`src/rtl/onehot_pkg.sv`:
```
// Shared constants for the one-hot change monitor: word widths, the four legal
// one-hot patterns, and the saturation limit for the per-line hit counters.
package onehot_pkg;

    localparam int ONEHOT_W = 4;
    localparam int CODE_W   = 2;

    localparam logic [ONEHOT_W-1:0] OH_LINE0 = 4'b0001;
    localparam logic [ONEHOT_W-1:0] OH_LINE1 = 4'b0010;
    localparam logic [ONEHOT_W-1:0] OH_LINE2 = 4'b0100;
    localparam logic [ONEHOT_W-1:0] OH_LINE3 = 4'b1000;

    // Largest value a cw-bit hit counter may hold before it stops counting.
    function automatic int unsigned sat_max(input int unsigned cw);
        return (32'd1 << cw) - 32'd1;
    endfunction

endpackage

```
`src/rtl/onehot_enc.sv`:
```
// Combinational one-hot to binary encoder. Flags words that are zero or
// multi-hot; the code is 0 for those words and must be ignored by the caller.
module onehot_enc
    import onehot_pkg::*;
(
    input  logic [ONEHOT_W-1:0] word,
    output logic [CODE_W-1:0]   code,
    output logic                is_onehot
);

    // Map each legal pattern to its line index; everything else is illegal.
    always_comb begin
        // NOTE: defaults first so every path assigns both outputs and no latch is inferred.
        code      = '0;
        is_onehot = 1'b0;
        case (word)
            OH_LINE0: begin code = 2'd0; is_onehot = 1'b1; end
            OH_LINE1: begin code = 2'd1; is_onehot = 1'b1; end
            OH_LINE2: begin code = 2'd2; is_onehot = 1'b1; end
            OH_LINE3: begin code = 2'd3; is_onehot = 1'b1; end
            default:  begin code = '0;   is_onehot = 1'b0; end
        endcase
    end

endmodule

```
`src/rtl/onehot_change_mon.sv`:
```
// Observation stage for a 2-to-4 decoder: registers the one-hot word, checks
// it, re-encodes it, strobes on value changes and counts hits per line.
module onehot_change_mon
    import onehot_pkg::*;
#(
    parameter int CW = 8
) (
    input  logic                clk,
    input  logic                rst,
    input  logic                en,
    input  logic [ONEHOT_W-1:0] y_in,
    input  logic                clr_cnt,
    input  logic [1:0]          cnt_sel,
    output logic [CODE_W-1:0]   code,
    output logic                valid,
    output logic                chg,
    output logic                err,
    output logic                err_stk,
    output logic [CW-1:0]       cnt_out
);

    localparam logic [CW-1:0] CNT_MAX = CW'(sat_max(CW));

    logic [ONEHOT_W-1:0] y_q;
    logic                first;
    logic [CODE_W-1:0]   enc_code;
    logic                enc_onehot;
    logic                chg_next;
    logic                cnt_inc;
    logic [CW-1:0]       cnt [ONEHOT_W];

    onehot_enc u_enc (
        .word      (y_in),
        .code      (enc_code),
        .is_onehot (enc_onehot)
    );

    // The first sample after reset always counts as a change, even for 0000.
    assign chg_next = first | (y_in != y_q);
    assign cnt_inc  = en & chg_next & enc_onehot;

    // Sample register, change strobe and one-hot check results.
    always_ff @(posedge clk) begin
        // NOTE: non-blocking assignments so every register sees pre-edge values.
        if (rst) begin
            y_q     <= '0;
            first   <= 1'b1;
            code    <= '0;
            valid   <= 1'b0;
            chg     <= 1'b0;
            err     <= 1'b0;
            err_stk <= 1'b0;
        end else if (en) begin
            y_q   <= y_in;
            first <= 1'b0;
            chg   <= chg_next;
            if (enc_onehot) begin
                code  <= enc_code;
                valid <= 1'b1;
                err   <= 1'b0;
            end else begin
                valid   <= 1'b0;
                err     <= 1'b1;
                err_stk <= 1'b1;
            end
        end else begin
            chg <= 1'b0;
            err <= 1'b0;
        end
    end

    // Per-line saturating hit counters; clear wins over a same-edge increment.
    always_ff @(posedge clk) begin
        // NOTE: the counter array is reset explicitly; it is a handful of flops, not a RAM.
        if (rst || clr_cnt) begin
            for (int i = 0; i < ONEHOT_W; i++) cnt[i] <= '0;
        end else if (cnt_inc) begin
            for (int i = 0; i < ONEHOT_W; i++) begin
                if (enc_code == CODE_W'(i) && cnt[i] != CNT_MAX)
                    cnt[i] <= cnt[i] + 1'b1;
            end
        end
    end

    assign cnt_out = cnt[cnt_sel];

endmodule

```
`config.mk`:
```
export PLATFORM = asap7
export DESIGN_NAME = onehot_change_mon
export DESIGN_NICKNAME = d
export VERILOG_FILES = /design/src/rtl/onehot_pkg.sv /design/src/rtl/onehot_enc.sv /design/src/rtl/onehot_change_mon.sv
export SDC_FILE = /design/constraint.sdc
export NUM_CORES = 1
export LEC_CHECK = 0
export ABC_AREA = 1
export BUFFER_PORTS_ARGS = -buffer_cell BUFx2_ASAP7_75t_R
export CORE_ASPECT_RATIO = 1.1
export CORE_MARGIN = 1.2
export CORE_UTILIZATION = 45
export CORNER = BC
export DETAILED_ROUTE_END_ITERATION = 6
export SYNTH_ARGS = -nofsm -noshare
export SYNTH_HDL_FRONTEND = slang
export SYNTH_HIERARCHICAL = 1
export SYNTH_MINIMUM_KEEP_SIZE = 0
export SYNTH_SLANG_ARGS = --single-unit
```
`constraint.sdc`:
```
# times in ps, capacitances in fF
create_clock -name clk -period 210 [get_ports clk]
set_input_delay 21 -clock clk [delete_from_list [all_inputs] [get_ports clk]]
set_output_delay 21 -clock clk [all_outputs]
set_load 3 [all_outputs]
```
Word-level counts from Yosys, hierarchy flattened
Memory sizes are Yosys's and may differ from the RTL's.
Cells that the tools add are included.
Storage, ports and cells
  bits in registers: 11
  bits in writable memories: 32
  word-level logic and storage cells: 69
  memories kept: 1
Memories
  cnt: depth 4, bits a word 8, read ports 5, clocked after memory_dff 0, wr ports 4, line onehot_change_mon.sv:30  | logic [CW-1:0] cnt [ONEHOT_W];
Operators by class
  add/subtract/negate cells: 4
  eq/ne operators: 12
  muxes and demuxes: 26
  bitwise gates (word level): 9
  reduce and logical (&&, ||, !) cells: 10
Operators by type and width (number)
  $add 8x1->8 const B: 4
  $mux 8: 4
  $ne 8x8->1 const B: 4
  $mux 1: 21
  $pmux 2 s3: 1
  $or 1x1->1: 5
  $eq 2x2->1 const B: 2
  $eq 4x1->1 const B: 1
  $eq 4x2->1 const B: 1
  $eq 4x3->1 const B: 1
  $eq 4x4->1 const B: 1
  $logic_and 1x1->1: 4
  $ne 4x4->1: 1
  $reduce_and 2->1: 2
  $reduce_or 4->1: 1
  $and 1x1->1: 2
  $eq 2x1->1 const B: 1
  $logic_not 2->1: 1
  $not 1->1: 2
  $reduce_or 2->1: 1
  $logic_or 1x1->1: 1

Logic depth before layout (Yosys ltp)
Gate-level depths: netlist of the first run.
  word-level depth: 9
  mapped depth: 10
  gate-level depth less buffers: 10

Hierarchy
The synthesis of the first run kept the hierarchy.
Modules (own cells, without submodules)
  onehot_change_mon: times used 1, cells an instance 329, area each 41.130 um^2, sequential area each 12.539 um^2
  onehot_enc: times used 1, cells an instance 10, area each 1.283 um^2, sequential area each 0.000 um^2

Least setup slack after synthesis of the first run
OpenSTA, ideal clock, no wires.
  kind: in2reg
  start point: in y_in[3]
  end point: mem cnt[1][1]
  data arrival time: 173.8 ps
  required time: 198.8 ps
  setup slack: 25.1 ps
  stages: 10
  buffers on the path: 1
  cell sequence: XOR2x1 -> NAND2x2 -> INVx2 -> INVx1 -> AND3x1 -> OA21x2 -> BUFx3 -> NAND2x2 -> NAND2x2 -> OAI21x1
RTL lines
  from (decl): line onehot_change_mon.sv:11  | input logic [ONEHOT_W-1:0] y_in,
  to (decl): line onehot_change_mon.sv:30

==> flow_summary.json, run 1 <==
{
  "cts-buffers-inserted": 5,
  "synthAdderAreaFrac": 0,
  "yosys.area_share.simple": 0.326,
  "peakVddDrop_uv": 3360,
  "drive_gt1_frac": 0.291,
  "ys_seq_area_frac": 0.296,
  "outcome": "completed",
  "crit_arrival_ps": 167,
  "critPathCaptureType": "primary output",
  "holdBufCountCts": 1,
  "power_density_nw_per_um2": 14100,
  "yosys_warnings": 33,
  "fin_crit_ps": 188,
  "clkSinkCount": 43,
  "maxCapViolations": 0,
  "path_class": "reg2out",
  "gr-total-overflow": 0,
  "holdCritPathClass": "in2reg",
  "vias_per_cell": 5.96,
  "period_share": 0.895,
  "setup_violations": 0,
  "cp-startpoint": "cnt[0][0]",
  "rsz0062_at_grt": "false",
  "grt_usage": 0.0612,
  "p_total_uw": 666,
  "synth_compound_area_frac": 0.208,
  "post-route-util": 0.515,
  "syn_area_um2": 42.4,
  "num_antenna_cells": 0,
  "clock-root-buffer": "BUFx2",
  "holdWs_ps": 1.23,
  "ys_seq_elements": 43,
  "critPathLaunchType": "register",
  "rows": 37,
  "initial_utilization": 0.462,
  "dp_cells": 437,
  "cts.clk_slew.worst_paths_ps": 29,
  "syn_to_final_growth_pct": 11.3,
  "die_width_um": 11.7,
  "clkLatencyLatePin_ps": 41,
  "clock_skew_ps": 3.33,
  "synth_comb_area_leader": "simple AND/OR/NAND/NOR gates",
  "setup_slack_ps": 22.1,
  "fillCellCount": 521,
  "htreeDepth": 2,
  "wl_um": 692,
  "cts_tree": "done",
  "first_pass_iters": 4,
  "swShare": 0.301,
  "cts_resized": 0,
  "synthCells": 339,
  "p_leak_nw": 28.8,
  "post_dp_cell_area_um2": 46.4,
  "min_from": "en",
  "synth_flop_cell": "DFFHQNx1",
  "final_nets": 381,
  "relSlewSlack": 0.766,
  "io_pins": 24,
  "tightest_slew_ps": 74.7,
  "pre_cts_slack_ps": 7.29,
  "first_iter_violations": 49,
  "power_frac_seq": 0.504,
  "pwr-share-comb": 0.227,
  "r2r_start": "cnt[0][1]",
  "grt_pass1_wl_um": 1180,
  "grt_pass1_vias": 2580,
  "synth.avg_cell_area_um2": 0.125,
  "fin_area_um2": 47.2,
  "power.switching_uw": 201,
  "instances_no_fill": 445,
  "ys_types": 26,
  "synth_xor_area_frac": 0.0921,
  "grt_max_degree": 17,
  "fmax_ghz": 5.32,
  "gp_congestion": 0.568,
  "dieArea_um2": 147,
  "design.core.area_um2": 91.7,
  "cts_buffer_depth": 2,
  "finalHoldViolations": 0,
  "synth_nets": 349,
  "drcViolationCount": 0,
  "numPortBuffers": 23,
  "via_count": 2650,
  "ys_async_sr_fraction": 0,
  "p_int_uw": 466,
  "ant_nets": 0,
  "wl_per_cell_um": 1.56,
  "required_ps": 189,
  "p_clk_frac": 0.269,
  "die_y_um": 12.6,
  "cts_setup_buffers": 0,
  "drv_slew": 0,
  "tns_ps": 0,
  "cp_max_fo": 4,
  "hpwl_um": 563
}
==> kinds of logic after synthesis <==
family,count (synthesis)
flip-flops,43
buffers and inverters,60
AND/OR/NAND/NOR,127
XOR/XNOR,24
AO/OA/AOI/OAI,85
==> layer usage <==
| layer | global-route usage | vias to the layer above | routed length, um |
|---|---|---|---|
| M1 | - | 1134 | - |
| M3 | 0.125 | 66 | 344 |
| M6 | 0 | 0 | 0 |
| M5 | 0.0168 | 0 | 14 |
| M7 | 0 | - | 0 |
| M4 | 0.0198 | 16 | 32 |
| M2 | 0.136 | 1434 | 301 |
==> layout by cell type (no fill, tap or decap) <==
cell type / synthesis / final
AND2x2: 6 / 6
AND2x4: 1 / 1
AND3x1: 3 / 3
AO21x1: 37 / 37
AOI21x1: 14 / 14
AOI22x1: 2 / 2
BUFx12: 0 / 1
BUFx2: 7 / 29
BUFx3: 4 / 13
BUFx4f: 1 / 1
BUFx6f: 2 / 2
DFFHQNx1: 43 / 43
INVx1: 42 / 42
INVx2: 4 / 4
NAND2x1: 43 / 43
NAND2x2: 8 / 8
NAND3x1: 24 / 24
NOR2x1: 29 / 29
NOR2x2: 6 / 6
NOR3x1: 1 / 1
OA211x2: 6 / 6
OA21x2: 5 / 5
OAI21x1: 21 / 21
OR2x2: 6 / 6
XNOR2x2: 3 / 3
XOR2x1: 4 / 4
XOR2x2: 17 / 17
==> sequential cells by signal, indices dropped and copies added (netlist names) <==
name	cells
chg	1
cnt	32
code	2
err	1
err_stk	1
first	1
valid	1
y_q	4
==> worst paths after layout <==
| path | to | cells past startpoint | slack, ps |
|---|---|---|---|
| worst min register to register | cnt[3][3] | 1 | 42 |
| worst max register to register | cnt[0][3] | 8 | 22 |
| worst max-delay path | cnt_out[0] | 5 | 22 |
| worst min-delay path | first | 3 | 1 |
==> cell type report <==
class                           count  area (um^2)  share of cell area
Timing Repair Buffer               39         3.18              0.0673
Tap cell                           74         2.16              0.0457
Clock buffer                        7        0.714              0.0151
Inverter                           46         2.07              0.0439
Multi-Input combinational cell    236         26.5               0.562
Sequential cell                    43         12.5               0.266
==> power groups by stage <==
stage | Combinational, mW | Sequential [mW] | Clock, mW
floorplan | 0.115 | 0.352 | 0
global placement | 0.151 | 0.348 | 0
detailed placement | 0.152 | 0.348 | 0
CTS | 0.153 | 0.336 | 0.182
global route | 0.158 | 0.336 | 0.190
finish | 0.151 | 0.335 | 0.179
==> cell usage after synthesis (2+ instances only) <==
| master | instances | area share |
|---|---|---|
| AND2x2 | 6 | 0.012 |
| AND3x1 | 3 | 0.0062 |
| AO21x1 | 37 | 0.076 |
| AOI21x1 | 14 | 0.039 |
| AOI22x1 | 2 | 0.0069 |
| BUFx2 | 7 | 0.012 |
| BUFx3 | 4 | 0.0083 |
| BUFx6f | 2 | 0.0069 |
| DFFHQNx1 | 43 | 0.30 |
| INVx1 | 42 | 0.043 |
| INVx2 | 4 | 0.0055 |
| NAND2x1 | 43 | 0.089 |
| NAND2x2 | 8 | 0.028 |
| NAND3x1 | 24 | 0.091 |
| NOR2x1 | 29 | 0.060 |
| NOR2x2 | 6 | 0.021 |
| OA211x2 | 6 | 0.017 |
| OA21x2 | 5 | 0.012 |
| OAI21x1 | 21 | 0.058 |
| OR2x2 | 6 | 0.012 |
| XNOR2x2 | 3 | 0.011 |
| XOR2x1 | 4 | 0.017 |
| XOR2x2 | 17 | 0.064 |
==> worst max-delay path, cell delays in order (launching register included) <==
cell      delay, ps
DFFHQNx1         47
BUFx3            21
AO21x1           15
AO21x1           17
NAND2x1           8
BUFx2            17
No activity file was read; power rests on OpenSTA's default activity.
==> run 2, diff against run 1 <==
--- a/config.mk
+++ b/config.mk
@@ -12,6 +12,7 @@
 export CORE_UTILIZATION = 45
 export CORNER = BC
 export DETAILED_ROUTE_END_ITERATION = 6
+export PLACE_DENSITY = 0.71
 export SYNTH_ARGS = -nofsm -noshare
 export SYNTH_HDL_FRONTEND = slang
 export SYNTH_HIERARCHICAL = 1
==> flow_summary.json, run 2 (synthesis results as in run 1) <==
{
  "initial_utilization": 0.462,
  "r2r_end": "cnt[1][1]",
  "via_count": 2646,
  "p_int_uw": 582,
  "critPathLaunchType": "register",
  "pwr-share-comb": 0.191,
  "numPortBuffers": 23,
  "cts-buffers-inserted": 5,
  "crit_arrival_ps": 223,
  "worstHoldEndpoint": "y_q[0]",
  "cp_max_fo": 10,
  "clock-root-buffer": "BUFx2",
  "final_nets": 380,
  "clkLatencyLatePin_ps": 42,
  "route.m4.wl_um": 49,
  "grt_usage": 0.0603,
  "seq_area_um2": 12.5,
  "cts_tree": "done",
  "drv_slew": 0,
  "reg_top3": "cnt x32, y_q x4, code x2",
  "rows": 37,
  "dieArea_um2": 147,
  "num_antenna_cells": 0,
  "clkSinkCount": 43,
  "min_path_cells": 2,
  "cts.clk_slew.worst_paths_ps": 33,
  "power_density_nw_per_um2": 16700,
  "peakVddDrop_uv": 4960,
  "cts_buffer_depth": 2,
  "relSlewSlack": 0.752,
  "p_leak_nw": 29.2,
  "final_cell_mix": "NAND2x1 (43), DFFHQNx1 (43), INVx1 (42)",
  "p_clk_frac": 0.387,
  "drcViolationCount": 0,
  "outcome": "completed",
  "cts_setup_buffers": 0,
  "regToRegSetupSlack_ps": 18,
  "wl_um": 693,
  "grt_pass1_wl_um": 1180,
  "setup_violations": 0,
  "top_register": "cnt",
  "die_width_um": 11.7,
  "drive_gt1_frac": 0.291,
  "power_frac_seq": 0.422,
  "holdWs_ps": 4.43,
  "period_share": 0.916,
  "first_pass_iters": 3,
  "holdCritPathClass": "in2reg",
  "design.core.area_um2": 91.7,
  "die_y_um": 12.6,
  "fillCellCount": 486,
  "swShare": 0.268,
  "syn_to_final_growth_pct": 12.7,
  "wl_m3_um": 357,
  "htreeDepth": 2,
  "ant_nets": 0,
  "m2_length_um": 277,
  "r2r_start": "y_q[1]",
  "min_from": "y_in[0]",
  "post-route-util": 0.521,
  "path_class": "reg2reg",
  "gp_congestion": 0.530,
  "wl_per_cell_um": 1.56,
  "maxCapViolations": 0,
  "grt_pass1_vias": 2633,
  "vias_per_cell": 5.95,
  "required_ps": 241,
  "io_pins": 24,
  "finalHoldViolations": 0,
  "power.switching_uw": 214,
  "tns_ps": 0,
  "instances_no_fill": 445,
  "clock_skew_ps": 4.33,
  "dp_cells": 435,
  "reg2regPathDepth": 8,
  "fin_crit_ps": 192,
  "hpwl_um": 541,
  "rsz0062_at_grt": "false",
  "grt_max_degree": 19,
  "fmax_ghz": 5.20,
  "first_iter_violations": 35,
  "tightest_slew_ps": 79.3,
  "critPathCaptureType": "register",
  "gr-total-overflow": 0,
  "largest_reg_flops": 32,
  "multiInputGateArea_um2": 26.5
}
[run 2: power by group through the flow]
stage / registers (mW) / logic (mW) / clock network [mW]
floorplan: 0.352 / 0.115 / 0
global placement: 0.348 / 0.151 / 0
detailed placement: 0.348 / 0.152 / 0
CTS: 0.336 / 0.153 / 0.309
global route: 0.337 / 0.160 / 0.319
finish: 0.336 / 0.152 / 0.308
[run 2: layout make-up]
| cell class | instances | area share |
|---|---|---|
| Clock buffer | 8 | 0.0308 |
| Inverter | 46 | 0.0433 |
| Multi-Input combinational cell | 236 | 0.555 |
| Sequential cell | 43 | 0.262 |
| Tap cell | 74 | 0.0451 |
| Timing Repair Buffer | 38 | 0.0631 |
[run 2: what timing repair did]
item | in CTS | in global routing
gates resized for setup | 0 | 0
hold buffers | 2 | 0
hold endpoints to repair | 2 | 0
[run 2: metal layers]
| metal | global-route usage | part of all wire |
|---|---|---|
| M7 | 0 | 0 |
| M6 | 0 | 0 |
| M5 | 0.0107 | 0.013 |
| M4 | 0.0215 | 0.071 |
| M3 | 0.126 | 0.52 |
| M2 | 0.133 | 0.40 |
[run 2: worst max-delay path, stage by stage (launching register included)]
cell and delay, ps:
DFFHQNx1 48, XOR2x1 25, NAND2x1 12, NOR2x1 10, AOI21x1 19, BUFx6f 22, BUFx3 23, NAND3x1 10
OAI21x1 7
[run 2: per-stage QoR]
stage | area [um^2] | worst slack (ps) | total power, mW
after CTS | 47.8 | 17.3 | 0.798
after global placement | 46.2 | 7.31 | 0.498
after floorplan | 42.4 | 25.1 | 0.467
after detailed placement | 46.2 | 4.31 | 0.500
after global routing | 47.8 | 9.83 | 0.816
final | 47.8 | 17.7 | 0.796
[run 2: worst max-delay path by stage]
| stage | to | start | slack [ps] | cells after the start |
|---|---|---|---|---|
| CTS | cnt_out[0] | cnt[0][0] | 17 | 5 |
| global route | cnt[2][6] | cnt[2][1] | 10 | 8 |
| finish | cnt[1][1] | y_q[1] | 18 | 8 |
| global placement | cnt[3][0] | y_in[1] | 7 | 11 |
| floorplan | cnt[1][1] | y_in[3] | 25 | 10 |
| detailed placement | cnt[0][2] | y_in[1] | 4 | 11 |
